===== config.mk =====
export PLATFORM = asap7
export DESIGN_NAME = lcd_value_display_flat
export DESIGN_NICKNAME = d
export VERILOG_FILES = /design/src/rtl/lcd_pkg.sv /design/src/rtl/lcd_value_display_if.sv /design/src/rtl/lcd_write.sv /design/src/rtl/lcd_value_display.sv /design/src/flat_wrapper.sv
export SDC_FILE = /design/constraint.sdc
export NUM_CORES = 1
export LEC_CHECK = 0
export BUFFER_PORTS_ARGS = -buffer_cell BUFx2_ASAP7_75t_R
export CORE_AREA = 1.5 1.5 9.4 15.4
export CORNER = TC
export CTS_BUF_LIST = BUFx8_ASAP7_75t_R
export DETAILED_ROUTE_END_ITERATION = 7
export DIE_AREA = 0 0 10.9 16.9
export PLACE_DENSITY = 0.85
export SYNTH_ARGS = -nofsm -noshare
export SYNTH_HDL_FRONTEND = slang
export SYNTH_SLANG_ARGS = --single-unit

===== constraint.sdc =====
# times in ps, capacitances in fF
create_clock -name clk_in -period 388 [get_ports clk_in]
set_input_delay 77.6 -clock clk_in [delete_from_list [all_inputs] [get_ports clk_in]]
set_output_delay 77.6 -clock clk_in [all_outputs]
set_load 1 [all_outputs]

===== src/rtl/lcd_pkg.sv =====
// Shared definitions for the HD44780 value display: FSM encodings, command bytes and ASCII offsets.
package lcd_pkg;

    typedef enum logic [2:0] {
        S_PWRUP, S_INIT, S_IDLE, S_ADDR, S_DIG2, S_DIG1, S_DIG0
    } state_t;

    typedef enum logic [2:0] {
        W_IDLE, W_SETUP, W_STROBE, W_HOLD, W_WAIT
    } wr_state_t;

    localparam logic [7:0] CMD_WAKE    = 8'h30;
    localparam logic [7:0] CMD_FUNC    = 8'h38;
    localparam logic [7:0] CMD_DISP_ON = 8'h0C;
    localparam logic [7:0] CMD_CLEAR   = 8'h01;
    localparam logic [7:0] CMD_ENTRY   = 8'h06;
    localparam logic [7:0] CMD_HOME_L1 = 8'h80;

    localparam logic [7:0] ASCII_ZERO  = 8'h30;
    localparam logic [7:0] ASCII_SPACE = 8'h20;

    localparam int unsigned N_INIT = 7;

    // Power-on command list: three wake-ups, 8-bit/2-line, display on, clear, entry mode.
    function automatic logic [7:0] init_cmd(input logic [2:0] idx);
        case (idx)
            3'd0, 3'd1, 3'd2: init_cmd = CMD_WAKE;
            3'd3:             init_cmd = CMD_FUNC;
            3'd4:             init_cmd = CMD_DISP_ON;
            3'd5:             init_cmd = CMD_CLEAR;
            default:          init_cmd = CMD_ENTRY;
        endcase
    endfunction

endpackage


===== src/rtl/lcd_value_display_if.sv =====
// Value input and HD44780 bus of the value display; master drives value, slave drives the LCD pins.
interface lcd_value_display_if;
    logic [7:0] value;
    logic       lcd_rs;
    logic       lcd_rw;
    logic       lcd_e;
    logic [7:0] lcd_db;
    logic       busy;

    modport master (output value, input lcd_rs, lcd_rw, lcd_e, lcd_db, busy);
    modport slave  (input value, output lcd_rs, lcd_rw, lcd_e, lcd_db, busy);
endinterface


===== src/rtl/lcd_write.sv =====
// One HD44780 byte write: setup cycle, enable strobe, hold cycle, then the post-write wait.
module lcd_write
    import lcd_pkg::*;
#(
    parameter int unsigned T_EPW = 25,
    parameter int unsigned T_CMD = 2000,
    parameter int unsigned T_CLR = 82000
) (
    input  logic       clk_in,
    input  logic       rst_n,
    input  logic       start,
    input  logic       rs,
    input  logic [7:0] data,
    input  logic       clr_wait,
    output logic       done,
    output logic       lcd_rs,
    output logic       lcd_e,
    output logic [7:0] lcd_db
);
    localparam int unsigned CW = $clog2(T_CLR + 1);

    wr_state_t       r_st;
    logic [CW-1:0]   r_cnt;
    logic            r_clr;
    logic            r_done;
    logic            r_e;
    logic            r_rs;
    logic [7:0]      r_db;
    logic [CW-1:0]   w_lim;

    assign w_lim  = r_clr ? CW'(T_CLR - 1) : CW'(T_CMD - 1);
    assign done   = r_done;
    assign lcd_rs = r_rs;
    assign lcd_e  = r_e;
    assign lcd_db = r_db;

    // rs/db are only reloaded on the next start, so they stay put through hold and wait
    always_ff @(posedge clk_in or negedge rst_n) begin
        if (!rst_n) begin
            r_st   <= W_IDLE;
            r_cnt  <= '0;
            r_clr  <= 1'b0;
            r_done <= 1'b0;
            r_e    <= 1'b0;
            r_rs   <= 1'b0;
            r_db   <= 8'h00;
        end else begin
            r_done <= 1'b0;
            case (r_st)
                W_IDLE: if (start) begin
                    r_rs  <= rs;
                    r_db  <= data;
                    r_clr <= clr_wait;
                    r_st  <= W_SETUP;
                end
                W_SETUP: begin
                    r_e   <= 1'b1;
                    r_cnt <= '0;
                    r_st  <= W_STROBE;
                end
                W_STROBE: if (r_cnt == CW'(T_EPW - 1)) begin
                    r_e  <= 1'b0;
                    r_st <= W_HOLD;
                end else begin
                    r_cnt <= r_cnt + CW'(1);
                end
                W_HOLD: begin
                    r_cnt <= '0;
                    r_st  <= W_WAIT;
                end
                W_WAIT: if (r_cnt == w_lim) begin
                    r_done <= 1'b1;
                    r_st   <= W_IDLE;
                end else begin
                    r_cnt <= r_cnt + CW'(1);
                end
                default: r_st <= W_IDLE;
            endcase
        end
    end

endmodule


===== src/rtl/lcd_value_display.sv =====
// Shows an 8-bit unsigned value as three blanked decimal digits on an HD44780 in 8-bit mode.
module lcd_value_display
    import lcd_pkg::*;
#(
    parameter int unsigned T_PWRUP = 750000,
    parameter int unsigned T_EPW   = 25,
    parameter int unsigned T_CMD   = 2000,
    parameter int unsigned T_CLR   = 82000
) (
    input  logic               clk_in,
    input  logic               rst_n,
    lcd_value_display_if.slave bus
);
    localparam int unsigned PW = $clog2(T_PWRUP + 1);

    state_t          r_state;
    logic [PW-1:0]   r_tmr;
    logic [2:0]      r_idx;
    logic [7:0]      r_shown;
    logic            r_force;
    logic            r_start;
    logic            r_issued;
    logic            r_busy;

    logic [3:0]      w_hund;
    logic [3:0]      w_tens;
    logic [3:0]      w_ones;
    logic [7:0]      w_data;
    logic            w_rs;
    logic            w_clr;
    logic            w_done;

    assign w_hund = 4'(r_shown / 8'd100);
    assign w_tens = 4'((r_shown / 8'd10) % 8'd10);
    assign w_ones = 4'(r_shown % 8'd10);

    // Byte for the current state; leading zeros become spaces, the ones digit never does
    always_comb begin
        w_data = ASCII_SPACE;
        w_rs   = 1'b1;
        case (r_state)
            S_INIT: begin
                w_rs   = 1'b0;
                w_data = init_cmd(r_idx);
            end
            S_ADDR: begin
                w_rs   = 1'b0;
                w_data = CMD_HOME_L1;
            end
            S_DIG2: if (w_hund != 4'd0) w_data = ASCII_ZERO + 8'(w_hund);
            S_DIG1: if (w_hund != 4'd0 || w_tens != 4'd0) w_data = ASCII_ZERO + 8'(w_tens);
            S_DIG0: w_data = ASCII_ZERO + 8'(w_ones);
            default: ;
        endcase
    end

    assign w_clr = !w_rs && (w_data == CMD_CLEAR);

    lcd_write #(
        .T_EPW (T_EPW),
        .T_CMD (T_CMD),
        .T_CLR (T_CLR)
    ) u_write (
        .clk_in   (clk_in),
        .rst_n    (rst_n),
        .start    (r_start),
        .rs       (w_rs),
        .data     (w_data),
        .clr_wait (w_clr),
        .done     (w_done),
        .lcd_rs   (bus.lcd_rs),
        .lcd_e    (bus.lcd_e),
        .lcd_db   (bus.lcd_db)
    );

    assign bus.lcd_rw = 1'b0;
    assign bus.busy   = r_busy;

    // Byte sequencer: each write state issues one start and advances on the writer's done
    always_ff @(posedge clk_in or negedge rst_n) begin
        if (!rst_n) begin
            r_state  <= S_PWRUP;
            r_tmr    <= '0;
            r_idx    <= 3'd0;
            r_shown  <= 8'h00;
            r_force  <= 1'b0;
            r_start  <= 1'b0;
            r_issued <= 1'b0;
            r_busy   <= 1'b1;
        end else begin
            r_start <= 1'b0;
            case (r_state)
                S_PWRUP: if (r_tmr == PW'(T_PWRUP - 1)) begin
                    r_tmr   <= '0;
                    r_idx   <= 3'd0;
                    r_state <= S_INIT;
                end else begin
                    r_tmr <= r_tmr + PW'(1);
                end
                S_IDLE: if (bus.value != r_shown || r_force) begin
                    r_shown <= bus.value;
                    r_force <= 1'b0;
                    r_state <= S_ADDR;
                    r_busy  <= 1'b1;
                end
                default: if (!r_issued) begin
                    r_start  <= 1'b1;
                    r_issued <= 1'b1;
                end else if (w_done) begin
                    r_issued <= 1'b0;
                    case (r_state)
                        S_INIT: if (r_idx == 3'(N_INIT - 1)) begin
                            r_force <= 1'b1;
                            r_state <= S_IDLE;
                            r_busy  <= 1'b0;
                        end else begin
                            r_idx <= r_idx + 3'd1;
                        end
                        S_ADDR: r_state <= S_DIG2;
                        S_DIG2: r_state <= S_DIG1;
                        S_DIG1: r_state <= S_DIG0;
                        S_DIG0: begin
                            r_state <= S_IDLE;
                            r_busy  <= 1'b0;
                        end
                        default: r_state <= S_PWRUP;
                    endcase
                end
            endcase
        end
    end

endmodule


===== src/flat_wrapper.sv =====
// flat-port wrapper written by rule: the top's interface ports become plain ports
module lcd_value_display_flat import lcd_pkg::*;
#(
    parameter int unsigned T_PWRUP = 750000,
    parameter int unsigned T_EPW   = 25,
    parameter int unsigned T_CMD   = 2000,
    parameter int unsigned T_CLR   = 82000
)
  (clk_in, rst_n, bus_value, bus_lcd_rs, bus_lcd_rw, bus_lcd_e, bus_lcd_db, bus_busy);
  lcd_value_display_if bus_i ();
  input  logic clk_in;
  input  logic rst_n;
  input wire logic [$bits(bus_i.value)-1:0] bus_value;
  output wire logic [$bits(bus_i.lcd_rs)-1:0] bus_lcd_rs;
  output wire logic [$bits(bus_i.lcd_rw)-1:0] bus_lcd_rw;
  output wire logic [$bits(bus_i.lcd_e)-1:0] bus_lcd_e;
  output wire logic [$bits(bus_i.lcd_db)-1:0] bus_lcd_db;
  output wire logic [$bits(bus_i.busy)-1:0] bus_busy;
  assign bus_i.value = bus_value;
  assign bus_lcd_rs = bus_i.lcd_rs;
  assign bus_lcd_rw = bus_i.lcd_rw;
  assign bus_lcd_e = bus_i.lcd_e;
  assign bus_lcd_db = bus_i.lcd_db;
  assign bus_busy = bus_i.busy;
  lcd_value_display #(.T_PWRUP(T_PWRUP), .T_EPW(T_EPW), .T_CMD(T_CMD), .T_CLR(T_CLR)) u_core (.clk_in(clk_in), .rst_n(rst_n), .bus(bus_i));
endmodule

==> impl_metrics.json, run 1 <==
{
  "outcome": "complete, no violations",
  "maxCapViolCount": 0,
  "cts_resized": 0,
  "start_kind": "register",
  "holdBufCountCts": 0,
  "powerDensity_mw_per_mm2": 4460,
  "r2r-end": "u_core.u_write.lcd_db[2]$_DFFE_PN0P_",
  "grt_pass1_wl_um": 2100,
  "hold_path_class": "input pin to async pin",
  "dieArea_um2": 184,
  "wl_um": 1290,
  "yosys_most_used_dff": "DFFASRHQNx1",
  "gr-total-overflow": 0,
  "clockRootBuffer": "BUFx8",
  "dp.cells": 676,
  "hpwl_um": 997,
  "antenna_cells": 0,
  "coreArea_um2": 109,
  "synthArstFlopShare_pct": 100,
  "yosys_register_bits": 69,
  "syn-cell-area_um2": 67.5,
  "clk_path_buf_depth": 2,
  "insertion_delay_ps": 53,
  "clkTransAtPathRegs_ps": 16,
  "io_pins": 22,
  "hold_violations": 0,
  "yosysSeqAreaShare_pct": 38.7,
  "worstSetupEndpointType": "register",
  "avgSynthCellArea_um2": 0.135,
  "syn_inst": 500,
  "tightestPinTransition_ps": 136,
  "wl_per_cell_um": 1.86,
  "initial_utilization_pct": 62.2,
  "remaining_drc_errors": 0,
  "area_delta_synth_final_pct": 13.1,
  "fin_crit_sh_pct": 95.0,
  "setup_viol": 0,
  "antenna_left": 0,
  "cp_data_required_time_ps": 423,
  "reg2reg_setup_slack_ps": 19,
  "synthTopCellsByArea": "DFFASRHQNx1 39%, OR3x1 6.2%, XOR2x2 5.2%",
  "synth.top_cell.area_share_pct": 38.7,
  "rr_startpoint": "u_core.r_shown[6]$_DFFE_PN0P_",
  "period_needed_ps": 369,
  "tns_ps": 0,
  "clock_skew_ps": 3.37,
  "grt_pass1_vias": 4538,
  "cts_buffers": 9,
  "finalNetCount": 595,
  "htree_levels": 3,
  "max_slew_margin_pct": 57.5,
  "firstDrtPassIters": 4,
  "r2r_cells": 7,
  "drive_above_1_share_pct": 29.3,
  "grt_max_degree": 40,
  "portBuffers": 19,
  "grt.total_usage_pct": 8.56,
  "cp_max_fo": 13,
  "die_y_um": 16.9,
  "clock.fmax_mhz": 2710,
  "gp_congestion": 0.561,
  "cts_tree": "built",
  "p_leak_nw": 60.2,
  "timing_worst_setup_path_type": "register to register",
  "die_w_um": 10.9,
  "cts_setup_buffers": 0,
  "row_count": 51,
  "irDropWorstVdd_uv": 1990,
  "viasPerCell": 6.92,
  "arrival_ps": 404,
  "vias": 4791,
  "yosysTopAreaCell": "DFFASRHQNx1",
  "synth_cell_type_count": 42,
  "drt_iter0_drc": 140,
  "yosys_warnings": 1,
  "drv_slew": 0,
  "rsz0062_at_grt": "no",
  "cts.sinks": 69,
  "finalNonFillerCells": 692
}
[metrics by stage]
step	setup slack [ps]	cell area (um2)	utilization (%)	power, mW	hold WS, ps
after global placement	37.1	74.1	68.3	0.166	60.3
after CTS	24.5	76.3	70.3	0.340	47.6
after global routing	8.54	76.3	70.3	0.350	47.4
after floorplan	33.7	70.5	-	0.158	50.9
final	19.3	76.3	70.3	0.340	46.5
after detailed placement	27.2	74.1	68.3	0.167	59.9
[per-layer routing]
layer	up-vias	part of all wire (%)	wire length (um)	track usage, %
M1	1850	-	-	-
M2	2682	31	398	15.5
M3	222	61	785	21.5
M4	37	5.8	75	1.54
M5	0	2.2	28	2.24
M6	0	0	0	0
M7	-	0	0	0
[Yosys cell counts (15+ instances only)]
master / count
DFFASRHQNx1: 69
OR3x1: 48
INVx1: 45
AND3x1: 35
NAND2x1: 30
OA21x2: 29
AND2x2: 27
BUFx2: 27
AO21x1: 24
XOR2x2: 22
AND4x1: 16
OAI21x1: 16
OR2x2: 15
[flip-flops by register name, indices dropped and copies added, names as in the netlist]
signal / flops
u_core.r_tmr: 20
u_core.u_write.r_cnt: 17
u_core.r_shown: 8
u_core.u_write.lcd_db: 7
u_core.r_idx: 3
u_core.r_state: 3
u_core.u_write.r_st: 3
u_core.bus.busy: 1
u_core.r_force: 1
u_core.r_issued: 1
u_core.r_start: 1
u_core.u_write.done: 1
u_core.u_write.lcd_e: 1
u_core.u_write.lcd_rs: 1
u_core.u_write.r_clr: 1
[how the worst max path moves through the flow]
stage | start | endpoint | depth (start not counted)
2_1_floorplan | u_core.r_tmr[0]$_DFFE_PN0P_ | u_core.r_tmr[19]$_DFFE_PN0P_ | 7
3_3_place_gp | u_core.u_write.r_cnt[0]$_DFFE_PN0P_ | u_core.u_write.r_cnt[15]$_DFFE_PN0P_ | 7
3_5_place_dp | u_core.r_shown[6]$_DFFE_PN0P_ | u_core.u_write.lcd_db[2]$_DFFE_PN0P_ | 7
4_1_cts | u_core.r_shown[6]$_DFFE_PN0P_ | u_core.u_write.lcd_db[2]$_DFFE_PN0P_ | 7
5_1_grt | u_core.r_shown[6]$_DFFE_PN0P_ | u_core.u_write.lcd_db[2]$_DFFE_PN0P_ | 7
6_report | u_core.r_shown[6]$_DFFE_PN0P_ | u_core.u_write.lcd_db[2]$_DFFE_PN0P_ | 7
[worst max-delay path: stages (launching register included)]
cell and delay [ps]:
DFFASRHQNx1 94, INVx1 68, OA21x2 39, AOI221x1 13, OR3x1 53, OR4x1 46, OAI21x1 13, OA22x2 23
[cells by family (layout without fill, tap and decap cells)]
kind of cell / after synthesis / in the layout / synth area share [%]
DFF: 69 / 69 / 38.7
xor gates and xnor gates: 30 / 30 / 7.15
AOI/OAI and AO/OA: 108 / 108 / 17.9
adders and majority gates: 1 / 1 / 0.194
and+or+nand+nor: 213 / 213 / 29.3
other: 2 / 71 / 0.130
buffers and inverters: 77 / 98 / 6.52
[report_power, final]
group | total, mW | internal (mW) | switching, mW
Combinational | 0.0409 | 0.0174 | 0.0234
Clock | 0.176 | 0.0937 | 0.0822
Sequential | 0.123 | 0.122 | 0.00167
Total | 0.340 | 0.233 | 0.107
[cells in the final DEF (no fill, tap or decap), types with 19 or more instances in the layout]
cell          n
AND2x2       27
AND3x1       35
AO21x1       24
BUFx2        19
DFFASRHQNx1  69
INVx1        46
NAND2x1      30
OA21x2       29
OR3x1        48
TIEHIx1      69
XOR2x2       22
[cell type report]
class / instances / area (um2)
multi-input combinational: 352 / 36.9
fill: 576 / 32.2
sequential: 69 / 26.2
tie: 71 / 3.11
timing repair buffer: 36 / 2.99
tap: 102 / 2.97
inverter: 46 / 2.03
clock buffer: 10 / 1.75
clock inverter: 6 / 0.467
No activity file was read; power rests on OpenSTA's default activity.
==> run 2, diff against run 1 <==
--- a/config.mk
+++ b/config.mk
@@ -12,6 +12,7 @@
 export DETAILED_ROUTE_END_ITERATION = 7
 export DIE_AREA = 0 0 10.9 16.9
 export PLACE_DENSITY = 0.85
+export RECOVER_POWER = 50
 export SYNTH_ARGS = -nofsm -noshare
 export SYNTH_HDL_FRONTEND = slang
 export SYNTH_SLANG_ARGS = --single-unit
==> constraint.sdc (replaced) <==
# times in ps, capacitances in fF
create_clock -name clk_in -period 390 [get_ports clk_in]
set_input_delay 78 -clock clk_in [delete_from_list [all_inputs] [get_ports clk_in]]
set_output_delay 78 -clock clk_in [all_outputs]
set_load 1 [all_outputs]
==> impl_metrics.json, run 2 (synthesized netlist as in run 1, its figures left out) <==
{
  "outcome": "complete, no violations",
  "cp_max_fo": 4,
  "htree_levels": 3,
  "slowest_delay_ps": 75,
  "powerDensity_mw_per_mm2": 4400,
  "tightestPinTransition_ps": 175,
  "hold_path_class": "input pin to async pin",
  "remaining_drc_errors": 0,
  "crit_buf_inv": 0,
  "antenna_left": 0,
  "viasPerCell": 7.07,
  "layout_common_cells": "69 x DFFASRHQNx1, 69 x TIEHIx1, 48 x OR3x1",
  "setup_ws_ps": 28.5,
  "cts.sinks": 69,
  "grt_max_degree": 40,
  "portBuffers": 19,
  "finalNonFillerCells": 689,
  "gr-total-overflow": 0,
  "coreArea_um2": 109,
  "rsz0062_at_grt": "no",
  "max_slew_margin_pct": 45.2,
  "grt_pass1_wl_um": 2100,
  "p_sw_mw": 0.109,
  "drv_slew": 0,
  "clockRootBuffer": "BUFx8",
  "finalNetCount": 592,
  "worstSetupEndpointType": "register",
  "maxCapViolCount": 0,
  "firstDrtPassIters": 4,
  "dp.cells": 673,
  "dieArea_um2": 184,
  "critPathTopFamily": "simple AND/OR/NAND/NOR gates",
  "holdWs_ps": 44.8,
  "grt.total_usage_pct": 8.46,
  "path_cells": "OR4x1, OR5x1, OR3x1, OR2x2, OR3x1, XOR2x2, AND2x4",
  "largest_reg_flops": 20,
  "comb_power_share_pct": 12.0,
  "arrival_ps": 398,
  "wl_per_cell_um": 1.84,
  "tns_ps": 0,
  "cts_resized": 0,
  "clock.fmax_mhz": 2770,
  "drt_iter0_drc": 133,
  "crit_slowest_cell": "DFFASRHQNx1",
  "cts_tree": "built",
  "area_delta_synth_final_pct": 12.5,
  "dp_slack_ps": 35.3,
  "clkTransAtPathRegs_ps": 16,
  "clkPwrFrac_pct": 51.4,
  "die_y_um": 16.9,
  "placed_cell_area_um2": 73.8,
  "antenna_cells": 0,
  "holdBufCountCts": 0,
  "period_needed_ps": 361,
  "wl_um": 1270,
  "fin_crit_sh_pct": 92.7,
  "cts_buffers": 9,
  "p_leak_nw": 59.5,
  "drive_above_1_share_pct": 29.1,
  "fin_area_um2": 75.9,
  "irDropWorstVdd_uv": 1580,
  "regMostFlops": "u_core.r_tmr",
  "p_seq_share_pct": 36.6,
  "cp_data_required_time_ps": 426,
  "hold_violations": 0,
  "vias": 4872,
  "timing_worst_setup_path_type": "register to register",
  "die_w_um": 10.9,
  "gp_congestion": 0.572,
  "netSwitchingFraction_pct": 32.7,
  "p_int_mw": 0.225,
  "setup_viol": 0,
  "io_pins": 22,
  "insertion_delay_ps": 54,
  "start_kind": "register",
  "grt_pass1_vias": 4671,
  "hpwl_um": 978,
  "clk_path_buf_depth": 2,
  "clock_skew_ps": 3.99,
  "row_count": 51,
  "cts_setup_buffers": 0,
  "reg.largest.list": "u_core.r_tmr x20, u_core.u_write.r_cnt x17, u_core.r_shown x8",
  "cpMostUsedCell": "OR3x1",
  "initial_utilization_pct": 62.2
}
==> run 2: cell types whose count changed in the layout (fill, tap and decap cells not counted), moves of 2 or more <==
cell   before  now
INVx5       0    3
BUFx3      15   10
INVx3       1    3
BUFx2      19   22
==> run 2: layout make-up <==
class / count / area, um2
clock buffer: 9 / 1.57
clock inverter: 7 / 0.612
fill: 607 / 32.6
inverter: 46 / 2.03
multi-input combinational: 352 / 36.9
sequential: 69 / 26.2
tap: 102 / 2.97
tie: 71 / 3.11
timing repair buffer: 33 / 2.62
==> run 2: layer usage <==
metal / share of wire (%) / track usage, % / up-vias / routed length [um]
M1: - / - / 1843 / -
M2: 31 / 15.1 / 2729 / 390
M3: 60 / 21.1 / 258 / 762
M4: 6.2 / 1.78 / 42 / 79
M5: 2.6 / 2.28 / 0 / 33
M6: 0 / 0 / 0 / 0
M7: 0 / 0 / - / 0
==> run 2: power groups by stage <==
stage               Sequential (mW)  Combinational, mW  Clock (mW)
finish                        0.122             0.0400       0.172
CTS                           0.122             0.0397       0.173
detailed placement            0.125             0.0397           0
floorplan                     0.125             0.0323           0
global placement              0.125             0.0392           0
global route                  0.122             0.0420       0.180
==> run 2: metrics by stage <==
stage               power [mW]  util (%)
floorplan                0.157         -
global placement         0.164      68.0
detailed placement       0.165      68.0
CTS                      0.335      70.0
global route             0.344      69.9
finish                   0.334      69.9
==> run 2: worst reg2reg max path, stage by stage, from the launching register on <==
cell and delay (ps):
DFFASRHQNx1 75, OR4x1 53, OR5x1 54, OR3x1 39, OR2x2 34, OR3x1 36, XOR2x2 37, AND2x4 18
==> run 2: final timing paths <==
| check | start | to | slack, ps | depth (start not counted) |
|---|---|---|---|---|
| hold reg to reg | u_core.u_write.lcd_db[5]$_DFFE_PN0P_ | u_core.u_write.lcd_db[5]$_DFFE_PN0P_ | 60 | 1 |
| setup / recovery | u_core.r_tmr[0]$_DFFE_PN0P_ | u_core.r_tmr[19]$_DFFE_PN0P_ | 29 | 7 |
| hold / removal | rst_n | u_core.u_write.r_cnt[8]$_DFFE_PN0P_ | 45 | 1 |
| min in group clk_in | bus_value[2] | u_core.r_shown[2]$_DFFE_PN0P_ | 46 | 2 |
| setup reg to reg | u_core.r_tmr[0]$_DFFE_PN0P_ | u_core.r_tmr[19]$_DFFE_PN0P_ | 29 | 7 |
| max in group asynchronous | rst_n | u_core.r_idx[2]$_DFFE_PN0P_ | 201 | 2 |
==> run 3, diff against run 2 <==
==> constraint.sdc (replaced) <==
# times in ps, capacitances in fF
create_clock -name clk_in -period 342 [get_ports clk_in]
set_input_delay 68.4 -clock clk_in [delete_from_list [all_inputs] [get_ports clk_in]]
set_output_delay 68.4 -clock clk_in [all_outputs]
set_load 1 [all_outputs]
==> impl_metrics.json, run 3 (synthesized netlist as in run 1, its figures left out) <==
{
  "outcome": "complete, no violations",
  "start_kind": "register",
  "grt_max_degree": 42,
  "gr-total-overflow": 0,
  "dp.cells": 712,
  "regMostFlops": "u_core.r_tmr",
  "dieArea_um2": 184,
  "hpwl_um": 1040,
  "io_pins": 22,
  "tightestPinTransition_ps": 175,
  "coreArea_um2": 109,
  "reg.largest.list": "u_core.r_tmr x20, u_core.u_write.r_cnt x17, u_core.r_shown x8",
  "p_leak_nw": 68.2,
  "drv_slew": 0,
  "crit_buf_inv": 0,
  "grt.total_usage_pct": 8.73,
  "worstSetupEndpointType": "register",
  "cts.sinks": 69,
  "remaining_drc_errors": 0,
  "utilization_pct": 73.6,
  "wl_per_cell_um": 1.81,
  "viasPerCell": 6.90,
  "fillers": 552,
  "finalNetCount": 635,
  "drt_iter0_drc": 116,
  "initial_utilization_pct": 62.2,
  "clockRootBuffer": "BUFx8",
  "clock_skew_ps": 3.38,
  "cp_max_fo": 5,
  "r2r_cells": 7,
  "cp_data_required_time_ps": 378,
  "arrival_ps": 372,
  "slowest_delay_ps": 76,
  "max_slew_margin_pct": 45.2,
  "grt_pass1_wl_um": 2140,
  "firstDrtPassIters": 4,
  "row_count": 51,
  "clock.fmax_mhz": 2980,
  "period_needed_ps": 336,
  "vias": 5053,
  "layout_common_cells": "69 x DFFASRHQNx1, 69 x TIEHIx1, 52 x BUFx3",
  "timing_worst_setup_path_type": "register to register",
  "hold_violations": 0,
  "rsz0062_at_grt": "yes",
  "path_cells": "OR3x1, OR5x1, OR3x1, OR2x2, OR3x1, XOR2x2, AND2x4",
  "crit_slowest_cell": "DFFASRHQNx1",
  "insertion_delay_ps": 54,
  "finalPower_mw": 0.385,
  "holdWs_ps": 35.8,
  "rr_startpoint": "u_core.r_tmr[4]$_DFFE_PN0P_",
  "antenna_cells": 0,
  "wl_um": 1330,
  "drive_above_1_share_pct": 34.0,
  "clkTransAtPathRegs_ps": 17,
  "largest_reg_flops": 20,
  "reg2reg_setup_slack_ps": 6,
  "area_delta_synth_final_pct": 18.4,
  "cts_buffers": 9,
  "critPathTopFamily": "simple AND/OR/NAND/NOR gates",
  "antenna_left": 0,
  "cts_tree": "built",
  "fin_crit_sh_pct": 98.2,
  "die_y_um": 16.9,
  "portBuffers": 19,
  "cpMostUsedCell": "OR3x1",
  "die_w_um": 10.9,
  "r2r-end": "u_core.r_tmr[19]$_DFFE_PN0P_",
  "maxCapViolCount": 0,
  "gp_congestion": 0.580,
  "hold_path_class": "input pin to async pin",
  "htree_levels": 3,
  "grt_pass1_vias": 4680,
  "finalNonFillerCells": 732,
  "clk_path_buf_depth": 2,
  "holdBufCountCts": 0,
  "powerDensity_mw_per_mm2": 4820,
  "irDropWorstVdd_uv": 2280,
  "setup_viol": 0
}
run 3: cell types whose count changed in the layout (fill, tap and decap cells not counted), sizes merged:
| cell | change |
|---|---|
| BUF | +43 |
run 3: cell type report:
type                    count  area [um2]  share of cell area (%)
multi-input cells         352        36.9                    46.1
clock inverters             7       0.612                   0.766
inverters                  46        2.03                    2.54
tie cells                  71        3.11                    3.89
repair buffers             76        6.59                    8.25
clock buffers               9        1.57                    1.97
well taps                 102        2.97                    3.72
flip-flops and latches     69        26.2                    32.7
run 3: worst max-delay path by stage:
stage | from | endpoint | cells past startpoint
4_1_cts | u_core.r_tmr[8]$_DFFE_PN0P_ | u_core.r_state[1]$_DFFE_PN0P_ | 7
3_5_place_dp | u_core.r_tmr[8]$_DFFE_PN0P_ | u_core.r_state[1]$_DFFE_PN0P_ | 7
5_1_grt | u_core.r_tmr[4]$_DFFE_PN0P_ | u_core.r_tmr[19]$_DFFE_PN0P_ | 7
2_1_floorplan | u_core.r_tmr[0]$_DFFE_PN0P_ | u_core.r_tmr[19]$_DFFE_PN0P_ | 7
6_report | u_core.r_tmr[4]$_DFFE_PN0P_ | u_core.r_tmr[19]$_DFFE_PN0P_ | 7
3_3_place_gp | u_core.r_tmr[7]$_DFFE_PN0P_ | u_core.r_state[1]$_DFFE_PN0P_ | 7
run 3: through the flow:
stage          cell area [um2]  setup slack (ps)  TNS [ps]
4_1_cts                   79.6              2.83         0
6_report                  79.9              6.14         0
2_1_floorplan             70.5             -9.92     -9.92
3_3_place_gp              77.4              11.2         0
3_5_place_dp              77.4              7.11         0
5_1_grt                   79.9            -0.501    -0.501
run 3: report_power, final:
group | switching, mW | internal (mW)
sequential | 0.00144 | 0.138
combinational | 0.0272 | 0.0209
clock | 0.0981 | 0.0994
run 3: timing repair:
action                                  CTS  global route
endpoints found under the setup margin    0             3
resized for setup                         0             0
setup buffers                             0             4
run 3: routing by layer:
| metal | vias up | global-route usage [%] | routed length [um] | share of wire [%] |
|---|---|---|---|---|
| M1 | 1929 | - | - | - |
| M2 | 2835 | 15.5 | 409 | 31 |
| M3 | 259 | 22.4 | 817 | 62 |
| M4 | 30 | 1.48 | 78 | 5.9 |
| M5 | 0 | 2.08 | 21 | 1.6 |
| M6 | 0 | 0 | 0 | 0 |
| M7 | - | 0 | 0 | 0 |
